This design was run with a modified .lib file in place of the original IHP SG13G2 PDK's. Gate delays, capacitances and power were changed (see the excerpt below), so these are not the results of the original IHP SG13G2. The PDK's .lef, .gds and wire RC files are unchanged.

**src/rtl/divider_8bit.sv**
```systemverilog
// divider_8bit: sequential restoring divider, one shift-subtract-restore step
// per clock. Returns quotient/remainder with a one-cycle done pulse.
// Optional macro DIVIDER_SIGNED_EN: two's complement operands, sign fix-up
// applied when results are loaded, and ovf flags the -128 / -1 case.
module divider_8bit #(
  parameter int WIDTH = 8
) (
  input  logic             clk,
  input  logic             reset,
  input  logic             start,
  input  logic [WIDTH-1:0] dividend,
  input  logic [WIDTH-1:0] divisor,
  output logic [WIDTH-1:0] quotient,
  output logic [WIDTH-1:0] remainder,
  output logic             busy,
  output logic             done,
  output logic             div0,
  output logic             ovf
);

  localparam int CW = $clog2(WIDTH);

  typedef enum logic [1:0] {IDLE, RUN, DONE} state_t;

  state_t state, state_next;

  logic [WIDTH:0]   rem;
  logic [WIDTH-1:0] q;
  logic [WIDTH-1:0] d;
  logic [CW-1:0]    count;

  logic             accept;
  logic             is_zero;
  logic             last;
  logic [WIDTH:0]   shifted;
  logic [WIDTH:0]   trial;
  logic [WIDTH:0]   rem_next;
  logic [WIDTH-1:0] q_next;
  logic [WIDTH-1:0] op_a;
  logic [WIDTH-1:0] op_b;
  logic [WIDTH-1:0] q_final;
  logic [WIDTH-1:0] r_final;

  // The guard bit of rem is always zero between steps; it is never read back.
  logic unused_guard;
  assign unused_guard = rem[WIDTH];

  assign accept  = start && ((state == IDLE) || (state == DONE));
  assign is_zero = (divisor == '0);
  assign last    = (count == CW'(WIDTH - 1));

  // One restoring step: shift in the next dividend bit, try the subtract,
  // keep it when no borrow, otherwise restore the shifted value.
  always_comb begin
    shifted  = {rem[WIDTH-1:0], q[WIDTH-1]};
    trial    = shifted - {1'b0, d};
    rem_next = shifted;
    q_next   = {q[WIDTH-2:0], 1'b0};
    if (!trial[WIDTH]) begin
      rem_next = trial;
      q_next   = {q[WIDTH-2:0], 1'b1};
    end
  end

`ifdef DIVIDER_SIGNED_EN
  logic sign_q;
  logic sign_r;
  logic ovf_pend;
  logic ovf_reg;

  assign op_a    = dividend[WIDTH-1] ? -dividend : dividend;
  assign op_b    = divisor[WIDTH-1]  ? -divisor  : divisor;
  assign q_final = sign_q ? -q_next : q_next;
  assign r_final = sign_r ? -rem_next[WIDTH-1:0] : rem_next[WIDTH-1:0];
  assign ovf     = ovf_reg;

  // Remember operand signs and the most-negative / -1 case for the fix-up.
  always_ff @(posedge clk or negedge reset) begin
    if (!reset) begin
      sign_q   <= 1'b0;
      sign_r   <= 1'b0;
      ovf_pend <= 1'b0;
      ovf_reg  <= 1'b0;
    end else if (accept) begin
      sign_q   <= dividend[WIDTH-1] ^ divisor[WIDTH-1];
      sign_r   <= dividend[WIDTH-1];
      ovf_pend <= (dividend == {1'b1, {(WIDTH-1){1'b0}}}) && (divisor == '1);
      ovf_reg  <= 1'b0;
    end else if ((state == RUN) && last) begin
      ovf_reg  <= ovf_pend;
    end
  end
`else
  assign op_a    = dividend;
  assign op_b    = divisor;
  assign q_final = q_next;
  assign r_final = rem_next[WIDTH-1:0];
  assign ovf     = 1'b0;
`endif

  // State register.
  always_ff @(posedge clk or negedge reset) begin
    if (!reset) state <= IDLE;
    else        state <= state_next;
  end

  // Next-state and status decode; a zero divisor skips straight to DONE.
  always_comb begin
    state_next = state;
    busy       = (state == RUN);
    done       = (state == DONE);
    case (state)
      IDLE, DONE: begin
        if (start) state_next = is_zero ? DONE : RUN;
        else       state_next = IDLE;
      end
      RUN:     if (last) state_next = DONE;
      default: state_next = IDLE;
    endcase
  end

  // Datapath: load on accepted start, step while running, publish results
  // only on the final step so outputs stay stable during RUN.
  always_ff @(posedge clk or negedge reset) begin
    if (!reset) begin
      rem       <= '0;
      q         <= '0;
      d         <= '0;
      count     <= '0;
      quotient  <= '0;
      remainder <= '0;
      div0      <= 1'b0;
    end else if (accept) begin
      if (is_zero) begin
        quotient  <= '1;
        remainder <= dividend;
        div0      <= 1'b1;
      end else begin
        rem   <= '0;
        q     <= op_a;
        d     <= op_b;
        count <= '0;
        div0  <= 1'b0;
      end
    end else if (state == RUN) begin
      rem   <= rem_next;
      q     <= q_next;
      count <= count + CW'(1);
      if (last) begin
        quotient  <= q_final;
        remainder <= r_final;
      end
    end
  end

endmodule

```
**config.mk**
```make
export PLATFORM = ihp-sg13g2
export DESIGN_NAME = divider_8bit
export DESIGN_NICKNAME = d
export VERILOG_FILES = /design/src/rtl/divider_8bit.sv
export SDC_FILE = /design/constraint.sdc
export NUM_CORES = 1
export LEC_CHECK = 0
export BUFFER_PORTS_ARGS = -buffer_cell sg13g2_buf_2
export CAP_MARGIN = 40
export CORE_ASPECT_RATIO = 1.2
export CORE_MARGIN = 20
export CORE_UTILIZATION = 63
export CTS_CLUSTER_SIZE = 5
export DETAILED_ROUTE_END_ITERATION = 10
export LIB_FILES = /design/modified/sg13g2_stdcell_typ_1p20V_25C.lib
export PLACE_DENSITY = 0.88
export SETUP_SLACK_MARGIN = 0.02
export SLEW_MARGIN = 0
export SYNTH_ARGS = -nofsm -noshare
export SYNTH_HDL_FRONTEND = slang
export SYNTH_SLANG_ARGS = --single-unit
```
**constraint.sdc**
```tcl
create_clock -name clk -period 3.24 [get_ports clk]
set_input_delay 0 -clock clk [delete_from_list [all_inputs] [get_ports clk]]
set_output_delay 0 -clock clk [all_outputs]
set_load 0.02 [all_outputs]
```
**ihp-sg13g2_excerpts/config.mk**
```make
# From ihp-sg13g2/config.mk (excerpt)
# The design's config.mk overrides what is set with ?=.
export DONT_USE_CELLS += \
sg13g2_lgcp_1 \
sg13g2_sighold \
sg13g2_slgcp_1 \
sg13g2_dfrbp_2
export IO_PLACER_V ?= Metal2
export IO_PLACER_H ?= Metal3
export MIN_ROUTING_LAYER    ?= Metal2
export MAX_ROUTING_LAYER    ?= Metal5
```
**ihp-sg13g2_excerpts/tech.lef**
```lef
# From ihp-sg13g2/lef/sg13g2_tech.lef (excerpt)
LAYER Metal2
  TYPE ROUTING ;
  DIRECTION VERTICAL ;
  PITCH 0.48 ;
  WIDTH 0.20 ;
END Metal2
LAYER Metal3
  TYPE ROUTING ;
  DIRECTION HORIZONTAL ;
  PITCH 0.42 ;
  WIDTH 0.20 ;
END Metal3
LAYER Metal4
  TYPE ROUTING ;
  DIRECTION VERTICAL ;
  PITCH 0.48 ;
  WIDTH 0.20 ;
END Metal4
LAYER Metal5
  TYPE ROUTING ;
  DIRECTION HORIZONTAL ;
  PITCH 0.42 ;
  WIDTH 0.20 ;
END Metal5
# From ihp-sg13g2/lef/sg13g2_stdcell.lef (excerpt)
SITE CoreSite
  CLASS CORE ;
  SIZE 0.48 BY 3.78 ;
END CoreSite
```
**ihp-sg13g2_excerpts/setRC.tcl**
```tcl
# From ihp-sg13g2/setRC.tcl (excerpt)
# Resistance in kohm and capacitance in pF, per um of wire. Final timing uses extracted values instead.
set_layer_rc -layer Metal2 -resistance 2.53519E-03 -capacitance 1.69121E-04
set_layer_rc -layer Metal3 -resistance 1.54329E-03 -capacitance 1.82832E-04
set_layer_rc -layer Metal4 -resistance 6.31424E-04 -capacitance 1.66454E-04
set_layer_rc -layer Metal5 -resistance 6.84051E-04 -capacitance 8.57431E-05
set_wire_rc -signal -resistance 2.07259E-03 -capacitance 1.73072E-04
set_wire_rc -clock -resistance 2.48603E-03 -capacitance 1.44812E-04
```
**ihp-sg13g2_excerpts/modified/cells.lib**
```liberty
/* Modified .lib (not the original IHP SG13G2 values) */
/* An excerpt, not the whole library; the values are the modified ones that the flow read. Cells:
   for some kinds of gate, the type with the most instances after synthesis (run 1). Some cells of
   the worst setup path after layout (run 1) are included. Delay tables are given for some arcs of
   that path, cut to the rows and columns near its slews and loads. The other tables are samples,
   cut to their first index points. Everything else is left out. */
/* /design/modified/sg13g2_stdcell_typ_1p20V_25C.lib (modified) */
library (sg13g2_stdcell_typ_1p20V_25C) {
  delay_model : table_lookup;
  capacitive_load_unit (1,pf);
  leakage_power_unit : "1pW";
  time_unit : "1ns";
  voltage_unit : "1V";
  nom_voltage : 1.2;
  power_lut_template (POWER_7x7ds1) {
    variable_1 : input_transition_time;
    variable_2 : total_output_net_capacitance;
  }
  lu_table_template (TIMING_DELAY_7x7ds1) {
    variable_1 : input_net_transition;
    variable_2 : total_output_net_capacitance;
  }
  power_lut_template (passive_POWER_7x1ds1) {
    variable_1 : input_transition_time;
  }
  cell (sg13g2_a21oi_1) {
    area : 9.072;
    cell_leakage_power : 87.0025;
    pin (Y) {
      direction : "output";
      function : "!((A1*A2)+B1)";
    }
    pin (A1) {
      direction : "input";
      capacitance : 0.0030742;
      rise_capacitance : 0.00304564;
      fall_capacitance : 0.00310276;
    }
    pin (A2) {
      direction : "input";
      capacitance : 0.00311048;
      rise_capacitance : 0.00315774;
      fall_capacitance : 0.00306322;
    }
    pin (B1) {
      direction : "input";
      capacitance : 0.00293586;
      rise_capacitance : 0.00300778;
      fall_capacitance : 0.00286395;
    }
  }
  cell (sg13g2_a21oi_2) {
    area : 14.5152;
    pin (Y) {
      direction : "output";
      function : "!((A1*A2)+B1)";
      timing () {
        related_pin : "A1";
        timing_sense : negative_unate;
        timing_type : combinational;
        cell_rise (TIMING_DELAY_7x7ds1) {
          index_1 ("0.0186, 0.0966");
          index_2 ("0.001, 0.0468");
          values ( \
            "0.0332976, 0.139246", \
            "0.0524924, 0.164497" \
          );
        }
      }
    }
    pin (A1) {
      direction : "input";
      capacitance : 0.0059293;
      rise_capacitance : 0.00587327;
      fall_capacitance : 0.00598532;
    }
    pin (A2) {
      direction : "input";
      capacitance : 0.00620189;
      rise_capacitance : 0.00629479;
      fall_capacitance : 0.00610898;
    }
    pin (B1) {
      direction : "input";
      capacitance : 0.00575291;
      rise_capacitance : 0.00589728;
      fall_capacitance : 0.00560853;
    }
  }
  cell (sg13g2_and2_1) {
    area : 9.072;
    cell_leakage_power : 134.858;
    pin (X) {
      direction : "output";
      function : "(A*B)";
      timing () {
        related_pin : "A";
        timing_sense : positive_unate;
        timing_type : combinational;
        cell_rise (TIMING_DELAY_7x7ds1) {
          index_1 ("0.0186, 0.0966");
          index_2 ("0.001, 0.0234, 0.039");
          values ( \
            "0.0404415, 0.0824, 0.109059", \
            "0.0600772, 0.102629, 0.129242" \
          );
        }
      }
    }
    pin (A) {
      direction : "input";
      capacitance : 0.00213575;
      rise_capacitance : 0.00213727;
      fall_capacitance : 0.00213422;
    }
    pin (B) {
      direction : "input";
      capacitance : 0.00213034;
      rise_capacitance : 0.00217518;
      fall_capacitance : 0.0020855;
    }
  }
  cell (sg13g2_buf_1) {
    area : 7.2576;
    pin (X) {
      direction : "output";
      function : "A";
      timing () {
        related_pin : "A";
        timing_sense : positive_unate;
        timing_type : combinational;
        cell_rise (TIMING_DELAY_7x7ds1) {
          index_1 ("0.174, 0.3294, 0.6408");
          index_2 ("0.0234, 0.039, 0.0648");
          values ( \
            "0.138331, 0.173618, 0.231886", \
            "0.16419, 0.199411, 0.257416", \
            "0.201696, 0.236615, 0.294546" \
          );
        }
      }
    }
    pin (A) {
      direction : "input";
      capacitance : 0.00199178;
      rise_capacitance : 0.0020176;
      fall_capacitance : 0.00196596;
    }
  }
  cell (sg13g2_buf_2) {
    area : 9.072;
    cell_leakage_power : 163.391;
    pin (X) {
      direction : "output";
      function : "A";
    }
    pin (A) {
      direction : "input";
      capacitance : 0.00230495;
      rise_capacitance : 0.00234344;
      fall_capacitance : 0.00226646;
    }
  }
  cell (sg13g2_dfrbpq_1) {
    area : 48.9888;
    cell_leakage_power : 285.889;
    pin (Q) {
      direction : "output";
      function : "IQ";
      timing () {
        related_pin : "CLK";
        timing_sense : non_unate;
        timing_type : rising_edge;
        cell_fall (TIMING_DELAY_7x7ds1) {
          index_1 ("0.0186, 0.0966");
          index_2 ("0.001, 0.0234");
          values ( \
            "0.109542, 0.148474", \
            "0.136245, 0.175266" \
          );
        }
      }
    }
    pin (CLK) {
      direction : "input";
      capacitance : 0.00268659;
      rise_capacitance : 0.00288027;
      fall_capacitance : 0.00246063;
      internal_power () {
        rise_power (passive_POWER_7x1ds1) {
          index_1 ("0.0186, 0.0966, 0.174");
          values ( \
            "0.00607574, 0.00586328, 0.00587779" \
          );
        }
      }
    }
    pin (D) {
      direction : "input";
      capacitance : 0.00137703;
      rise_capacitance : 0.00136724;
      fall_capacitance : 0.00138683;
    }
    pin (RESET_B) {
      direction : "input";
      capacitance : 0.00493406;
      rise_capacitance : 0.00494369;
      fall_capacitance : 0.00492603;
    }
    ff (IQ,IQN) {
      clear : "RESET_B'";
      clocked_on : "CLK";
      next_state : "D";
    }
  }
  cell (sg13g2_inv_1) {
    area : 5.4432;
    cell_leakage_power : 60.4831;
    pin (Y) {
      direction : "output";
      function : "!(A)";
      timing () {
        related_pin : "A";
        timing_sense : negative_unate;
        timing_type : combinational;
        cell_rise (TIMING_DELAY_7x7ds1) {
          index_1 ("0.0186, 0.0966, 0.174");
          index_2 ("0.001, 0.0234");
          values ( \
            "0.0156292, 0.0645216", \
            "0.0302734, 0.096808", \
            "0.0375891, 0.122383" \
          );
        }
      }
    }
    pin (A) {
      direction : "input";
      capacitance : 0.00344094;
      rise_capacitance : 0.00350304;
      fall_capacitance : 0.00337885;
    }
  }
  cell (sg13g2_mux2_1) {
    area : 18.144;
    cell_leakage_power : 184.754;
    pin (X) {
      direction : "output";
      function : "(!S*A0)+(S*A1)";
      timing () {
        related_pin : "A0";
        timing_sense : positive_unate;
        timing_type : combinational;
        cell_rise (TIMING_DELAY_7x7ds1) {
          index_1 ("0.0186, 0.0966");
          index_2 ("0.001, 0.0234, 0.039");
          values ( \
            "0.043547, 0.0824729, 0.10694", \
            "0.0631221, 0.102231, 0.126752" \
          );
        }
      }
    }
    pin (A0) {
      direction : "input";
      capacitance : 0.00228005;
      rise_capacitance : 0.00231487;
      fall_capacitance : 0.00224523;
    }
    pin (A1) {
      direction : "input";
      capacitance : 0.00236538;
      rise_capacitance : 0.00240006;
      fall_capacitance : 0.0023307;
    }
    pin (S) {
      direction : "input";
      capacitance : 0.00414125;
      rise_capacitance : 0.0041792;
      fall_capacitance : 0.0041033;
    }
  }
  cell (sg13g2_nand2_1) {
    area : 7.2576;
    cell_leakage_power : 77.9958;
    pin (Y) {
      direction : "output";
      function : "!(A*B)";
      internal_power () {
        related_pin : "B";
        rise_power (POWER_7x7ds1) {
          index_1 ("0.0186, 0.0966, 0.174");
          index_2 ("0.001, 0.0234");
          values ( \
            "0.00147698, 0.00158869", \
            "0.00136147, 0.00148561", \
            "0.00144956, 0.00143892" \
          );
        }
      }
    }
    pin (A) {
      direction : "input";
      capacitance : 0.0023376;
      rise_capacitance : 0.00237139;
      fall_capacitance : 0.00230382;
    }
    pin (B) {
      direction : "input";
      capacitance : 0.00241228;
      rise_capacitance : 0.00250778;
      fall_capacitance : 0.00231676;
    }
  }
  cell (sg13g2_nand2b_2) {
    area : 14.5152;
    pin (Y) {
      direction : "output";
      function : "!(!A_N*B)";
      timing () {
        related_pin : "A_N";
        timing_sense : positive_unate;
        timing_type : combinational;
        cell_fall (TIMING_DELAY_7x7ds1) {
          index_1 ("0.0186, 0.0966, 0.174");
          index_2 ("0.001, 0.0468, 0.078");
          values ( \
            "0.08674, 0.19388, 0.262623", \
            "0.126059, 0.23343, 0.302262", \
            "0.152995, 0.261688, 0.330545" \
          );
        }
      }
    }
    pin (A_N) {
      direction : "input";
      capacitance : 0.00178174;
      rise_capacitance : 0.00180799;
      fall_capacitance : 0.0017555;
    }
    pin (B) {
      direction : "input";
      capacitance : 0.00454868;
      rise_capacitance : 0.00462379;
      fall_capacitance : 0.00447358;
    }
  }
  cell (sg13g2_nor2_1) {
    area : 7.2576;
    cell_leakage_power : 50.5833;
    pin (Y) {
      direction : "output";
      function : "!(A+B)";
    }
    pin (A) {
      direction : "input";
      capacitance : 0.00276702;
      rise_capacitance : 0.00274108;
      fall_capacitance : 0.00279295;
    }
    pin (B) {
      direction : "input";
      capacitance : 0.00265634;
      rise_capacitance : 0.00272342;
      fall_capacitance : 0.00258926;
    }
  }
  cell (sg13g2_nor4_2) {
    area : 21.7728;
    pin (Y) {
      direction : "output";
      function : "!(A+B+C+D)";
      timing () {
        related_pin : "C";
        timing_sense : negative_unate;
        timing_type : combinational;
        cell_fall (TIMING_DELAY_7x7ds1) {
          index_1 ("0.0966, 0.174");
          index_2 ("0.001, 0.0468, 0.078");
          values ( \
            "0.0580908, 0.131249, 0.169475", \
            "0.0747098, 0.168649, 0.212906" \
          );
        }
      }
    }
    pin (A) {
      direction : "input";
      capacitance : 0.00524058;
      rise_capacitance : 0.00518004;
      fall_capacitance : 0.00530111;
    }
    pin (B) {
      direction : "input";
      capacitance : 0.00520262;
      rise_capacitance : 0.00518683;
      fall_capacitance : 0.00521839;
    }
    pin (C) {
      direction : "input";
      capacitance : 0.00516157;
      rise_capacitance : 0.00518714;
      fall_capacitance : 0.00513601;
    }
    pin (D) {
      direction : "input";
      capacitance : 0.00503591;
      rise_capacitance : 0.005204;
      fall_capacitance : 0.00486783;
    }
  }
  cell (sg13g2_o21ai_1) {
    area : 9.072;
    cell_leakage_power : 117.775;
    pin (Y) {
      direction : "output";
      function : "!((A1+A2)*B1)";
      timing () {
        related_pin : "A1";
        timing_sense : negative_unate;
        timing_type : combinational;
        cell_rise (TIMING_DELAY_7x7ds1) {
          index_1 ("0.174, 0.3294");
          index_2 ("0.001, 0.0234");
          values ( \
            "0.063775, 0.158908", \
            "0.0785008, 0.187332" \
          );
        }
      }
      internal_power () {
        related_pin : "B1";
        rise_power (POWER_7x7ds1) {
          index_1 ("0.0186, 0.0966");
          index_2 ("0.001, 0.0234, 0.039");
          values ( \
            "0.00155353, 0.00202463, 0.00201764", \
            "0.00141284, 0.00180812, 0.00184387" \
          );
        }
      }
    }
    pin (A1) {
      direction : "input";
      capacitance : 0.00367499;
      rise_capacitance : 0.00377596;
      fall_capacitance : 0.00357402;
    }
    pin (A2) {
      direction : "input";
      capacitance : 0.00364125;
      rise_capacitance : 0.00384502;
      fall_capacitance : 0.00343749;
    }
    pin (B1) {
      direction : "input";
      capacitance : 0.0034985;
      rise_capacitance : 0.00359659;
      fall_capacitance : 0.00340041;
    }
  }
  cell (sg13g2_or4_1) {
    area : 14.5152;
    cell_leakage_power : 135.279;
    pin (X) {
      direction : "output";
      function : "(A+B+C+D)";
      timing () {
        related_pin : "A";
        timing_sense : positive_unate;
        timing_type : combinational;
        cell_rise (TIMING_DELAY_7x7ds1) {
          index_1 ("0.0186, 0.0966");
          index_2 ("0.001, 0.0234");
          values ( \
            "0.05404, 0.109753", \
            "0.088504, 0.144094" \
          );
        }
      }
    }
    pin (A) {
      direction : "input";
      capacitance : 0.00263961;
      rise_capacitance : 0.00265304;
      fall_capacitance : 0.00262617;
    }
    pin (B) {
      direction : "input";
      capacitance : 0.00254709;
      rise_capacitance : 0.0025829;
      fall_capacitance : 0.0025113;
    }
    pin (C) {
      direction : "input";
      capacitance : 0.00251368;
      rise_capacitance : 0.00256568;
      fall_capacitance : 0.00246169;
    }
    pin (D) {
      direction : "input";
      capacitance : 0.00242994;
      rise_capacitance : 0.0025363;
      fall_capacitance : 0.00232357;
    }
  }
  cell (sg13g2_tielo) {
    area : 7.2576;
    cell_leakage_power : 32.9734;
    pin (L_LO) {
      direction : "output";
      function : "0";
    }
  }
  cell (sg13g2_xnor2_1) {
    area : 14.5152;
    cell_leakage_power : 222.034;
    pin (Y) {
      direction : "output";
      function : "!(A^B)";
      timing () {
        related_pin : "B";
        timing_sense : non_unate;
        timing_type : combinational;
        cell_rise (TIMING_DELAY_7x7ds1) {
          index_1 ("0.0186, 0.0966, 0.174");
          index_2 ("0.0234, 0.039, 0.0648");
          values ( \
            "0.120741, 0.181056, 0.280634", \
            "0.144869, 0.205379, 0.305036", \
            "0.167833, 0.228992, 0.328659" \
          );
        }
      }
    }
    pin (A) {
      direction : "input";
      capacitance : 0.00624019;
      rise_capacitance : 0.00627703;
      fall_capacitance : 0.00620335;
    }
    pin (B) {
      direction : "input";
      capacitance : 0.00564802;
      rise_capacitance : 0.00567167;
      fall_capacitance : 0.00562438;
    }
  }
}
```
(results with the modified .lib)
* Word-level counts from Yosys, hierarchy flattened
Index checks and enable logic that the tools add are counted.
** Word-level totals
- Register bits after elaboration :: 46
- Bits of input ports :: 19
- Output and inout bits :: 20
- Logic and storage cells :: 51
** Cells by class
- Add/sub/neg operators :: 2
- Eq/ne operators :: 6
- Mux-type cells :: 24
- Bitwise gates (word level) :: 1
- Reductions and logical operators :: 10
** Operator list (count)
- $mux 8 :: 15
- $mux 3 :: 3
- $sub 9x8->9 :: 1
- $logic_not 8->1 :: 1
- $mux 2 :: 3
- $ne 2x1->1 const B :: 2
- $pmux 2 s2 :: 1
- $reduce_and 2->1 :: 2
- $reduce_bool 2->1 :: 2
- $add 3x1->3 const B :: 1
- $eq 3x3->1 const B :: 1
- $reduce_and 3->1 :: 1
- $eq 2x1->1 const B :: 1
- $eq 2x2->1 const B :: 1
- $logic_not 2->1 :: 1
- $mux 1 :: 2
- $ne 2x2->1 const B :: 1
- $reduce_or 2->1 :: 1
- $logic_and 1x1->1 :: 1
- $logic_or 1x1->1 :: 1
- $not 1->1 :: 1

* Depth between registers and ports, before layout
Gate-level depths: netlist (run 1).
- Word-level depth :: 5
- Gate-level depth with buffers :: 10
- Depth with buffers taken out :: 8

* Worst setup path after synthesis (run 1)
No wires, ideal clock.
- Path type :: reg-to-reg
- Start point :: register q[7]
- End point :: register remainder[5]
- Library setup time :: 0.095 ns
- Data arrival time :: 0.957 ns
- Required time :: 3.145 ns
- Slack :: 2.188 ns
- Cell stages (with the launch flop) :: 11
- Path buffers :: 2
- Period minus slack after synthesis :: 1.052 ns
- Path through :: dfrbpq_1 -> nand2b_2 -> a21oi_2 -> a22oi_1 -> buf_4 -> o21ai_1 -> nand3_1 -> xnor2_1 -> buf_4 -> nor2_1 -> nor4_2
** On the way
- Cells in the longest elaborated chain, start to end :: 5
** Ends and longest elaborated chain
- start: declaration :: line 28 : logic [WIDTH-1:0] q;
- start signal: assignment :: line 140 : q <= op_a;
- start signal: assignment :: line 147 : q <= q_next;
- $sub 9x8->9 :: line 56 : trial = shifted - {1'b0, d};
- $mux 8 :: line 59 : if (!trial[WIDTH]) begin
- $mux 8 :: line 149 : if (last) begin
- $mux 8 :: line 145 : end else if (state == RUN) begin
- $mux 8 :: line 133 : end else if (accept) begin
- end signal: assignment :: line 136 : remainder <= dividend;
- end signal: assignment :: line 151 : remainder <= r_final;
- end: declaration :: line 14 : output logic [WIDTH-1:0] remainder,
Every way passes these cells. The select of a mux whose other input is x is not followed.
A chain may end at the register's enable or synchronous reset.

* Worst setup path after layout (run 1)
- Start point :: register q[7]
- End point :: register remainder[1]
The elaborated chain is that of the path after synthesis.

* Cells and area after synthesis (run 1), for the excerpt's cell types
** Instances and area
- dfrbpq_1 :: count 46, area 2253.5 sq um
- o21ai_1 :: count 46, area 417.3 sq um
- nand2_1 :: count 27, area 196.0 sq um
- a21oi_1 :: count 21, area 190.5 sq um
- inv_1 :: count 20, area 108.9 sq um
- nor2_1 :: count 18, area 130.6 sq um
- and2_1 :: count 12, area 108.9 sq um
- mux2_1 :: count 10, area 181.4 sq um
- nor4_2 :: count 7, area 152.4 sq um
- buf_2 :: count 6, area 54.4 sq um
- buf_1 :: count 6, area 43.5 sq um
- xnor2_1 :: count 4, area 58.1 sq um
- or4_1 :: count 3, area 43.5 sq um
- a21oi_2 :: count 2, area 29.0 sq um
- nand2b_2 :: count 1, area 14.5 sq um
- tielo :: count 1, area 7.3 sq um
- other types (19) :: count 84, area 959.7 sq um
- total :: count 314, area 4949.6 sq um

* Slew, load and delay along the final worst setup path (run 1)
Extracted parasitics: loads include the wires, and delays are computed at the effective capacitance, not at the whole load.
** Launch
- Path type :: reg-to-reg
- Launch clock arrival :: 0.1726 ns
** Arcs
- dfrbpq_1 :: pins CLK->Q, edges rise->fall, input wire delay 0.0000 ns, input slew 0.0392 ns, output load 0.0149 pF, arc delay 0.1407 ns
- nand2b_2 :: pins A_N->Y, edges fall->fall, input wire delay 0.0002 ns, input slew 0.0382 ns, output load 0.0207 pF, arc delay 0.1427 ns
- a21oi_2 :: pins A1->Y, edges fall->rise, input wire delay 0.0002 ns, input slew 0.0784 ns, output load 0.0174 pF, arc delay 0.0876 ns
- a22oi_1 :: pins A1->Y, edges rise->fall, input wire delay 0.0002 ns, input slew 0.0751 ns, output load 0.0423 pF, arc delay 0.1927 ns
- o21ai_1 :: pins A1->Y, edges fall->rise, input wire delay 0.0014 ns, input slew 0.2008 ns, output load 0.0042 pF, arc delay 0.0804 ns
- nand3_1 :: pins B->Y, edges rise->fall, input wire delay 0.0000 ns, input slew 0.0528 ns, output load 0.0098 pF, arc delay 0.1227 ns
- xnor2_1 :: pins B->Y, edges fall->rise, input wire delay 0.0002 ns, input slew 0.1080 ns, output load 0.0405 pF, arc delay 0.2139 ns
- buf_1 :: pins A->X, edges rise->rise, input wire delay 0.0010 ns, input slew 0.2362 ns, output load 0.0426 pF, arc delay 0.1917 ns
- nor4_2 :: pins C->Y, edges rise->fall, input wire delay 0.0008 ns, input slew 0.1453 ns, output load 0.0068 pF, arc delay 0.0794 ns
- nor4_2 :: pins B->Y, edges fall->rise, input wire delay 0.0001 ns, input slew 0.0492 ns, output load 0.0022 pF, arc delay 0.1272 ns
** At the end point
- Data arrival time :: 1.5557 ns
- Required time :: 3.3158 ns
- Slack :: 1.7601 ns

(results with the modified .lib)
==> key figures, run 1 <==
Yosys
  • Most used DFF post-synth: dfrbpq_1
  • Cell count after synthesis: 314
  • Mapped cell area: between 4000 and 5000 um2
  • Register area share after synthesis: approximately 46%
  • Register bit count reported by yosys: 46
  • Syn avg cell area: 15.8 um2
  • Synth cell types: 35
  • Synthesized Nets: between 300 and 400
  • Largest cells by area after synthesis: dfrbpq_1 46%, o21ai_1 8.4%, nand3_1 4.0%
  • Yosys Warn Count: 1
  • Post-synth top cells: 46 x dfrbpq_1, 46 x o21ai_1, 27 x nand2_1
  • Yosys top cell area share: a little under half
  • Dominant cell type by area after synthesis: dfrbpq_1

STA
  • Setup Skew: slightly below 0.007 ns
  • Setup_tns: 0 ns
  • Max-slew violation count: 0
  • Max-fanout violation count: 0
  • Unrepaired setup endpoints after global routing: no
  • Final setup viols: 0
  • Minimum clock period: roughly 1.5 ns
  • Slew margin rel.: slightly below 90%
  • Period utilization: approximately 46%
  • Worst-margin pin slew: about 0.34 ns
  • Hold slack: approximately 0.028 ns
  • Count of final hold-check violations: 0
  • Max Fclk: ~0.68 GHz

Finish
  • Fill cell count: just over 300
  • Fin area: between 5000 and 6000 um2
  • Multi-input logic area: 2340 um2
  • Final #Nets: 400
  • Final core occ: between 70 and 80%
  • Area growth, synth to finish: 13.4%
  • Share of layout cells above drive strength 1: ~17%
  • Reg area: about 2300 um2
  • Inserted Diodes: 0

Critical path
  • Critical Path End Type: flop
  • Critical Path AT: 1.56 ns
  • Worst Path Max Fanout: 8
  • Critical path's slowest cell: xnor2_1
  • Worst Path Required: 3.32 ns
  • CP startpoint kind: flop
  • Kind of critical path: reg2reg
  • CP dominant cell by count: nor4_2
  • Critical Path, Cell by Cell: nand2b_2 -> a21oi_2 -> a22oi_1 -> o21ai_1 -> nand3_1 -> xnor2_1 -> buf_1 -> nor4_2 -> nor4_2
  • Worst path max stage delay: roughly 0.21 ns

Clocking
  • Clock tree sinks: 46
  • CTS Buffer Depth: 2
  • Root buffer cell: buf_4
  • H-tree depth: 3
  • CTS tree: done
  • Number of buffers created by CTS: 9
  • Worst skew pair latency: 0.17 ns
  • # resized after CTS: 0
  • Clock transition at path regs: around 0.040 ns

Die
  • I/O pins: 39
  • Die width: 121 um
  • TAP cells: 0
  • FP Rows: 24
  • Die area: between 15000 and 20000 um2
  • Die Y: 137 um
  • Initial core utilization: ~68%
  • Core Area: between 7000 and 8000 um2

Power
  • P_leak: about 96 nW
  • VDD IR-drop max: roughly 3.4 mV
  • Pwr/cell area: around 360 nW/um2

Routing
  • Post-route antenna net violation count: 0
  • Via Count: roughly 2500
  • Via/cell ratio: around 6.5
  • DRC: 0
  • Wirelength per Cell: 25.1 um
  • DRT iter0 DRCs: around 130
  • DR pass1 iterations: 4
  • DRT Wirelength: 9.57 mm

Global route
  • Overflow after GRT: 0
  • First-pass GRT wire length: 15.2 mm
  • Total GRT Usage: under 10%
  • Maximum number of pins on one net before global-route repair: 9
  • Number of global-route vias before repair: approximately 2400
  • Initial antenna violation count: 0

Placed design
  • GP Congestion: a little under 0.5
  • Number of port buffers: 37
  • Placed Area: 5220 um2
  • Final HPWL DP: 7.15 mm

Job
  • Max-cap violations: 0

Hold path
  • Hold Path Class: in2reg

Status
  • Status: complete, no violations
==> layout by cell type (no fill, tap or decap), drive strengths merged, types with 2 or more instances in the layout <==
master,instances
and2,12
nor4,10
mux2,12
buf,72
a21o,4
nor3,3
dfrbpq,46
nand3b,8
nand4,2
o21ai,46
and3,4
a221oi,2
nor2b,10
nor2,19
inv,20
dlygate4sd3,14
a21oi,23
a22oi,2
or4,3
nand2b,7
xnor2,4
or2,3
nand2,29
nand3,22
xor2,2
==> cell families after synthesis <==
group	after synthesis	synth area share, %
muxes	12	4.47
and+or+nand+nor	133	26.2
other	1	0.147
buffers and inverters	39	6.96
DFF	46	45.5
xor gates and xnor gates	6	1.76
AOI/OAI and AO/OA	77	14.9
==> through the flow <==
stage / setup slack [ns] / instances / power [mW]
4_1_cts: 1.77 / 381 / 2.00
2_1_floorplan: 2.19 / 314 / 1.52
5_1_grt: 1.66 / 381 / 2.16
3_5_place_dp: 1.79 / 356 / 1.78
3_3_place_gp: 1.81 / 356 / 1.73
6_report: 1.76 / 381 / 2.01
==> layout make-up <==
class / count / area share, %
multi-input combinational: 228 / 41.8
tie: 1 / 0.129
clock buffer: 11 / 2.85
timing repair buffer: 75 / 13.2
inverter: 20 / 1.94
sequential: 46 / 40.2
==> sequential cells by signal, summed over array words and instances (netlist names) <==
| register | cells |
|---|---|
| d | 8 |
| rem | 8 |
| remainder | 8 |
| state | 2 |
| quotient | 8 |
| div0 | 1 |
| count | 3 |
| q | 8 |
==> where the power goes <==
part	internal, mW	total, mW	switching (mW)
Clock	0.0785	0.199	0.121
Combinational	0.366	1.03	0.666
Sequential	0.631	0.775	0.144
Total	1.08	2.01	0.930
==> final timing paths <==
path	cells past startpoint	slack (ns)	to	startpoint
worst max register to register	9	1.76	remainder[1]	q[7]
max in group asynchronous	5	2.38	quotient[6]	reset
min in group asynchronous	2	0.28	remainder[3]	reset
worst min-delay path	4	0.03	q[0]	dividend[0]
worst min register to register	1	0.20	count[2]	count[2]
worst max-delay path	9	1.76	remainder[1]	q[7]
==> routing by layer <==
metal   track usage [%]  up-vias  routed length [um]
Metal3             11.5       90                3890
Metal2             21.5     1129                5150
Metal5                0        -                   9
Metal1                -     1246                   -
Metal4            0.303        2                 530
==> timing repair <==
item	CTS	global route
hold buffers	14	0
endpoints found under the setup margin	0	0
hold endpoints to repair	18	0
setup buffers	0	0
==> critical path: cells and delay by family (launching register included) <==
kind,cells,cell delay (ns)
buffers and inverters,1,0.19
xor gates and xnor gates,1,0.21
and+or+nand+nor,4,0.47
AOI/OAI and AO/OA,3,0.36
DFF,1,0.14
Power figures use the tool's default switching activity.
==> run 2: changes to the inputs <==
--- a/config.mk
+++ b/config.mk
@@ -9,11 +9,11 @@
 export CAP_MARGIN = 40
 export CORE_ASPECT_RATIO = 1.2
 export CORE_MARGIN = 20
-export CORE_UTILIZATION = 63
+export CORE_UTILIZATION = 52
 export CTS_CLUSTER_SIZE = 5
 export DETAILED_ROUTE_END_ITERATION = 10
 export LIB_FILES = /design/modified/sg13g2_stdcell_typ_1p20V_25C.lib
-export PLACE_DENSITY = 0.88
+export PLACE_DENSITY = 0.77
 export SETUP_SLACK_MARGIN = 0.02
 export SLEW_MARGIN = 0
 export SYNTH_ARGS = -nofsm -noshare
==> constraint.sdc (replaced) <==
create_clock -name clk -period 1.22 [get_ports clk]
set_input_delay 0 -clock clk [delete_from_list [all_inputs] [get_ports clk]]
set_output_delay 0 -clock clk [all_outputs]
set_load 0.02 [all_outputs]
(results with the modified .lib)
==> run 2 against run 1 <==
  * Fmax is 28% higher
  * Routed wire length rose by 4.4%
  * Setup slack worse by 1.7 ns
  * Via count rose by 4.3%
  * Combinational power increased to 2.9 times the previous value
  * Sequential share of layout area shrank 1.5 points
  * Die area grew 14%
  * Utilization is 12 points lower
  * Register-to-register slack got worse by 1.7 ns
  * Critical path type unchanged
  * Highest routed layer unchanged
==> key figures, run 2 (synthesis gave the netlist of run 1 again) <==
Power
  • Sw Share: 45.4% (was 46.4%)
  • Cell internal pwr: 3.08 mW (was 1.08 mW)
  • Sequential power share: 36.7% (was 38.6%)
  • Switching Power: 2.56 mW (was 930 uW)
  • VDD IR-drop max: 45.3 mV (was 3.37 mV)
  • P_leak: 151 nW (was 95.9 nW)
  • Combinational fraction of design power: 53.6% (was 51.4%)
  • Final Power: 5.64 mW (was 2.01 mW)
  • Pwr/cell area: 962 nW/um2 (was 357 nW/um2)
  • Clock network power share: 9.7% (was 9.9%)

Global route
  • Total GRT Usage: 7.29% (was 8.08%)
  • First-pass GRT wire length: 15.5 mm (was 15.2 mm)
  • Number of global-route vias before repair: 2479 (was 2421)
  • Overflow after GRT: 0 (unchanged)
  • Maximum number of pins on one net before global-route repair: 9 (unchanged)
  • Initial antenna violation count: 0 (unchanged)

Critical path
  • Critical Path End Type: flop (unchanged)
  • Worst Path Required: 1.31 ns (was 3.32 ns)
  • Kind of critical path: reg2reg (unchanged)
  • Critical Path AT: 1.25 ns (was 1.56 ns)
  • Worst Path Max Fanout: 4 (was 8)
  • CP startpoint kind: flop (unchanged)

Job
  • Max-cap violations: 0 (unchanged)

Finish
  • Most common cell after layout, fill and taps aside: o21ai_1
  • Inserted Diodes: 0 (unchanged)
  • Final #Nets: 422 (was 400)
  • Fill cell count: 462 (was 311)
  • Final core occ: 64.6% (was 76.7%)
  • Area growth, synth to finish: 18.4% (was 13.4%)
  • Share of layout cells above drive strength 1: 19.6% (was 16.5%)
  • Most frequent cells in the layout: 46 x o21ai_1, 41 x dfrbpq_1, 40 x buf_2 (was 46 x o21ai_1, 46 x dfrbpq_1, 37 x buf_2)

STA
  • Setup ws final: 0.0631 ns (was 1.76 ns)
  • Final setup viols: 0 (unchanged)
  • Hold slack: 0.0278 ns (was 0.0280 ns)
  • Max Fclk: 0.864 GHz (was 0.676 GHz)
  • Max-slew violation count: 0 (unchanged)
  • Slew margin rel.: 92.3% (was 86.6%)
  • Unrepaired setup endpoints after global routing: yes (was no)
  • Setup Skew: 0.00656 ns (was 0.00695 ns)
  • Minimum clock period: 1.16 ns (was 1.48 ns)
  • Count of final hold-check violations: 0 (unchanged)
  • Period utilization: 94.8% (was 45.7%)
  • Worst-margin pin slew: 0.194 ns (was 0.336 ns)
  • Max-fanout violation count: 0 (unchanged)
  • Setup_tns: 0 ns (unchanged)

Die
  • Initial core utilization: 54.6% (was 67.7%)
  • Die width: 129 um (was 121 um)
  • I/O pins: 39 (unchanged)
  • FP Rows: 27 (was 24)
  • Die area: 19000 um2 (was 16600 um2)
  • Die Y: 147 um (was 137 um)
  • Core Area: 9060 um2 (was 7320 um2)
  • TAP cells: 0 (unchanged)

Routing
  • DRT Wirelength: 9.99 mm (was 9.57 mm)
  • DR pass1 iterations: 4 (unchanged)
  • DRT iter0 DRCs: 193 (was 129)
  • Post-route antenna net violation count: 0 (unchanged)
  • Via/cell ratio: 6.38 (was 6.48)
  • Wirelength per Cell: 24.8 um (was 25.1 um)
  • Via Count: 2573 (was 2467)
  • DRC: 0 (unchanged)

Placed design
  • Worst slack at placement: 0.0187 ns (was 1.79 ns)
  • GP Congestion: 0.488 (was 0.490)
  • Final HPWL DP: 7.61 mm (was 7.15 mm)
  • Number of port buffers: 37 (unchanged)

Clocking
  • Clock tree sinks: 46 (unchanged)
  • Number of buffers created by CTS: 9 (unchanged)
  • CTS tree: done (unchanged)
  • CTS Buffer Depth: 2 (unchanged)
  • Clock transition at path regs: 0.04 ns (about the same)
  • Worst skew pair latency: 0.18 ns (was 0.17 ns)
  • Root buffer cell: buf_4 (unchanged)
  • H-tree depth: 3 (unchanged)

Hold path
  • Hold Path Class: in2reg (unchanged)

Status
  • Status: complete, no violations (unchanged)
-- run 2: changes by cell type in the layout (fill, tap and decap cells not counted), sizes merged --
cell / delta
buf: +22
-- run 2: power by group through the flow --
stage	registers (mW)	clock network [mW]	logic (mW)
2_1_floorplan	2.07	0	1.96
3_3_place_gp	2.04	0	2.62
3_5_place_dp	2.07	0	2.72
4_1_cts	2.06	0.559	2.78
5_1_grt	2.13	0.619	3.32
6_report	2.07	0.545	3.02
-- run 2: path summary, 6_finish.rpt --
path,startpoint,endpoint,slack [ns],cells after the start
setup / recovery,q[7],remainder[6],0.06,8
hold / removal,dividend[6],q[6],0.03,4
setup reg to reg,q[7],remainder[6],0.06,8
hold reg to reg,quotient[5],quotient[5],0.20,2
max in group asynchronous,reset,d[5],0.58,4
min in group asynchronous,reset,remainder[2],0.24,2
-- run 2: stage by stage --
stage / std cells / instance area [um2]
final: 403 / 5860
after global routing: 403 / 5860
after CTS: 395 / 5730
after detailed placement: 368 / 5330
after global placement: 368 / 5330
after floorplan: 314 / 4950
-- run 2: final cells by class --
class | count | area, um2 | area share (%)
clock buffer | 11 | 160 | 2.73
tie | 1 | 7.26 | 0.124
inverter | 20 | 109 | 1.86
multi-input combinational | 228 | 2360 | 40.3
sequential | 46 | 2260 | 38.6
timing repair buffer | 97 | 960 | 16.4
-- run 2: critical path, cell delays in order, from the launching register on --
cell	delay (ns)
dfrbpq_2	0.14
nand2b_2	0.13
a21oi_2	0.08
a22oi_1	0.10
nor3_1	0.16
or4_1	0.13
mux2_1	0.09
nor4_2	0.18
o21ai_1	0.05
-- run 2: metal layers --
metal / up-vias / global-route usage (%) / routed length [um]
Metal5: - / 0 / 3
Metal1: 1298 / - / -
Metal4: 2 / 0 / 504
Metal2: 1170 / 19.4 / 5460
Metal3: 103 / 10.6 / 4020
-- run 2: timing repair --
item,CTS,global route
resized for setup,1,14
hold endpoints to repair,14,0
setup endpoints to repair,2,17
pin swaps,1,9
cloned,0,0
hold buffers,14,0
setup buffers,2,8
==> run 3: changes to the inputs <==
--- a/config.mk
+++ b/config.mk
@@ -7,13 +7,15 @@
 export LEC_CHECK = 0
 export BUFFER_PORTS_ARGS = -buffer_cell sg13g2_buf_2
 export CAP_MARGIN = 40
+export CELL_PAD_IN_SITES_DETAIL_PLACEMENT = 1
+export CELL_PAD_IN_SITES_GLOBAL_PLACEMENT = 2
 export CORE_ASPECT_RATIO = 1.2
 export CORE_MARGIN = 20
-export CORE_UTILIZATION = 52
+export CORE_UTILIZATION = 34
 export CTS_CLUSTER_SIZE = 5
 export DETAILED_ROUTE_END_ITERATION = 10
 export LIB_FILES = /design/modified/sg13g2_stdcell_typ_1p20V_25C.lib
-export PLACE_DENSITY = 0.77
+export PLACE_DENSITY_LB_ADDON = 0.1
 export SETUP_SLACK_MARGIN = 0.02
 export SLEW_MARGIN = 0
 export SYNTH_ARGS = -nofsm -noshare
(results with the modified .lib)
==> run 3 against run 2 <==
  * Combinational power up 3%
  * Fmax rose by 0.48%
  * Critical path depth is 3 higher
  * Cell count is 1.7% higher
  * Final area rose by 0.96%
  * Clock power hardly changed
  * Die area rose by 36%
  * Sequential power is 3% lower
  * Clock skew shrank 0.0035 ns
  * Sequential share of layout area fell by 0.46 points
  * Hold slack worse by 0.012 ns
  * Largest cell class unchanged
  * Register-to-register slack is essentially flat
==> key figures, run 3 (synthesis gave the netlist of run 1 again) <==
Global route
  • Total GRT Usage: 5.91% (was 7.29%)
  • Overflow after GRT: 0 (unchanged)
  • Maximum number of pins on one net before global-route repair: 9 (unchanged)
  • Number of global-route vias before repair: 2554 (was 2479)
  • Initial antenna violation count: 0 (unchanged)
  • First-pass GRT wire length: 16.9 mm (was 15.5 mm)

Finish
  • Most common cell after layout, fill and taps aside: o21ai_1 (unchanged)
  • Share of layout cells above drive strength 1: 18.8% (was 19.6%)
  • Final #Nets: 429 (was 422)
  • Final core occ: 41.9% (was 64.6%)
  • Inserted Diodes: 0 (unchanged)
  • Area growth, synth to finish: 19.5% (was 18.4%)
  • Most frequent cells in the layout: 46 x o21ai_1, 45 x buf_1, 44 x dfrbpq_1 (was 46 x o21ai_1, 41 x dfrbpq_1, 40 x buf_2)

Die
  • TAP cells: 0 (unchanged)
  • Die Y: 172 um (was 147 um)
  • Die area: 25900 um2 (was 19000 um2)
  • Initial core utilization: 35.0% (was 54.6%)
  • Die width: 150 um (was 129 um)
  • Core Area: 14100 um2 (was 9060 um2)
  • FP Rows: 34 (was 27)
  • I/O pins: 39 (unchanged)

Clocking
  • CTS Buffer Depth: 2 (unchanged)
  • H-tree depth: 3 (unchanged)
  • CTS tree: done (unchanged)
  • Clock tree sinks: 46 (unchanged)
  • Number of buffers created by CTS: 9 (unchanged)
  • Root buffer cell: buf_4 (unchanged)
  • Worst skew pair latency: 0.18 ns (about the same)
  • Clock transition at path regs: 0.04 ns (about the same)

STA
  • Minimum clock period: 1.15 ns (was 1.16 ns)
  • Max-slew violation count: 0 (unchanged)
  • Max Fclk: 0.869 GHz (was 0.864 GHz)
  • Worst-margin pin slew: 0.191 ns (was 0.194 ns)
  • Setup Skew: 0.00305 ns (was 0.00656 ns)
  • Unrepaired setup endpoints after global routing: no (was yes)
  • Count of final hold-check violations: 0 (unchanged)
  • Max-fanout violation count: 0 (unchanged)
  • Period utilization: 94.4% (was 94.8%)
  • Final setup viols: 0 (unchanged)
  • Setup_tns: 0 ns (unchanged)
  • Slew margin rel.: 92.4% (was 92.3%)

Routing
  • DRT Wirelength: 10.8 mm (was 9.99 mm)
  • DRC: 0 (unchanged)
  • Post-route antenna net violation count: 0 (unchanged)
  • DRT iter0 DRCs: 81 (was 193)
  • Via Count: 2399 (was 2573)
  • Wirelength per Cell: 26.3 um (was 24.8 um)
  • Via/cell ratio: 5.85 (was 6.38)
  • DR pass1 iterations: 4 (unchanged)

Hold path
  • Hold Path Class: in2reg (unchanged)

Power
  • Pwr/cell area: 957 nW/um2 (was 962 nW/um2)
  • P_leak: 308 nW (was 151 nW)
  • VDD IR-drop max: 13.6 mV (was 45.3 mV)

Job
  • Max-cap violations: 0 (unchanged)

Critical path
  • Worst Path Required: 1.30 ns (was 1.31 ns)
  • CP startpoint kind: flop (unchanged)
  • Worst Path Buf+Inv: 3 (was 0)
  • Top delay family on crit path: simple AND/OR/NAND/NOR gates (unchanged)
  • Critical Path AT: 1.23 ns (was 1.25 ns)
  • Kind of critical path: reg2reg (unchanged)
  • Worst Path Max Fanout: 4 (unchanged)
  • Worst path max stage delay: 0.16 ns (was 0.18 ns)
  • Critical Path End Type: flop (unchanged)
  • Critical Path, Cell by Cell: nand2b_1 -> o21ai_1 -> a221oi_1 -> o21ai_1 -> nand3_1 -> xnor2_1 -> buf_8 -> buf_1 -> buf_1 -> nor2_1 -> nor4_2 (was nand2b_2 -> a21oi_2 -> a22oi_1 -> nor3_1 -> or4_1 -> mux2_1 -> nor4_2 -> o21ai_1)
  • Critical path's slowest cell: dfrbpq_1 (was nor4_2)

Placed design
  • GP Congestion: 0.486 (was 0.488)
  • Number of port buffers: 37 (unchanged)
  • Final HPWL DP: 8.37 mm (was 7.61 mm)

Status
  • Status: complete, no violations (unchanged)
## run 3: cell count changes in the layout (fill, tap and decap cells not counted), moves of 2 or more
| cell | before | now |
|---|---|---|
| buf_1 | 39 | 45 |
| dfrbpq_2 | 5 | 2 |
| nand2_1 | 25 | 27 |
| dfrbpq_1 | 41 | 44 |
| nand2_2 | 4 | 2 |
## run 3: worst paths after layout
path                       slack (ns)      endpoint  cells past startpoint        start
setup reg to reg                 0.07  remainder[5]                     11         d[4]
hold / removal                   0.02  remainder[0]                      5  dividend[0]
max in group asynchronous        0.53          d[1]                      4        reset
setup / recovery                 0.07  remainder[5]                     11         d[4]
hold reg to reg                  0.20      count[2]                      1     count[2]
min in group asynchronous        0.27  remainder[3]                      2        reset
## run 3: repair_timing
item	CTS	global route
hold buffers	14	0
setup endpoints to repair	0	16
endpoints found under the hold margin	17	0
setup buffers	0	6
gates resized for setup	0	9
## run 3: report_power, final
part | switching (mW) | total [mW] | internal, mW
registers | 0.328 | 2.01 | 1.68
clock network | 0.339 | 0.548 | 0.208
logic | 1.88 | 3.11 | 1.23
## run 3: cell type report
| cell class | count | area, um2 |
|---|---|---|
| clock buffer | 11 | 160 |
| multi-input combinational | 228 | 2370 |
| tie | 1 | 7.26 |
| timing repair buffer | 104 | 1010 |
| sequential | 46 | 2260 |
| fill | 1009 | 8210 |
| inverter | 20 | 109 |
## run 3: worst reg2reg max path, stage delays in order, from the launching register on
cell      delay, ns
dfrbpq_1       0.16
nand2b_1       0.11
o21ai_1        0.11
a221oi_1       0.08
o21ai_1        0.03
nand3_1        0.11
xnor2_1        0.09
buf_8          0.07
buf_1          0.06
buf_1          0.06
nor2_1         0.05
nor4_2         0.13
## run 3: per-stage QoR
step           setup slack, ns  power [mW]  cells  area [um2]  hold slack, ns
2_1_floorplan            0.168        4.03    314        4950          0.0689
5_1_grt                0.00135        6.22    410        5910          0.0157
4_1_cts                 0.0350        5.56    404        5810         0.00829
3_3_place_gp            0.0673        4.94    379        5430           0.128
6_report                0.0687        5.66    410        5910          0.0162
3_5_place_dp            0.0458        4.96    379        5430           0.131
## run 3: per-layer routing
layer / global-route usage, % / wire length, um
Metal5: 0 / 0
Metal4: 0 / 10
Metal3: 8.74 / 4530
Metal2: 15.7 / 6250
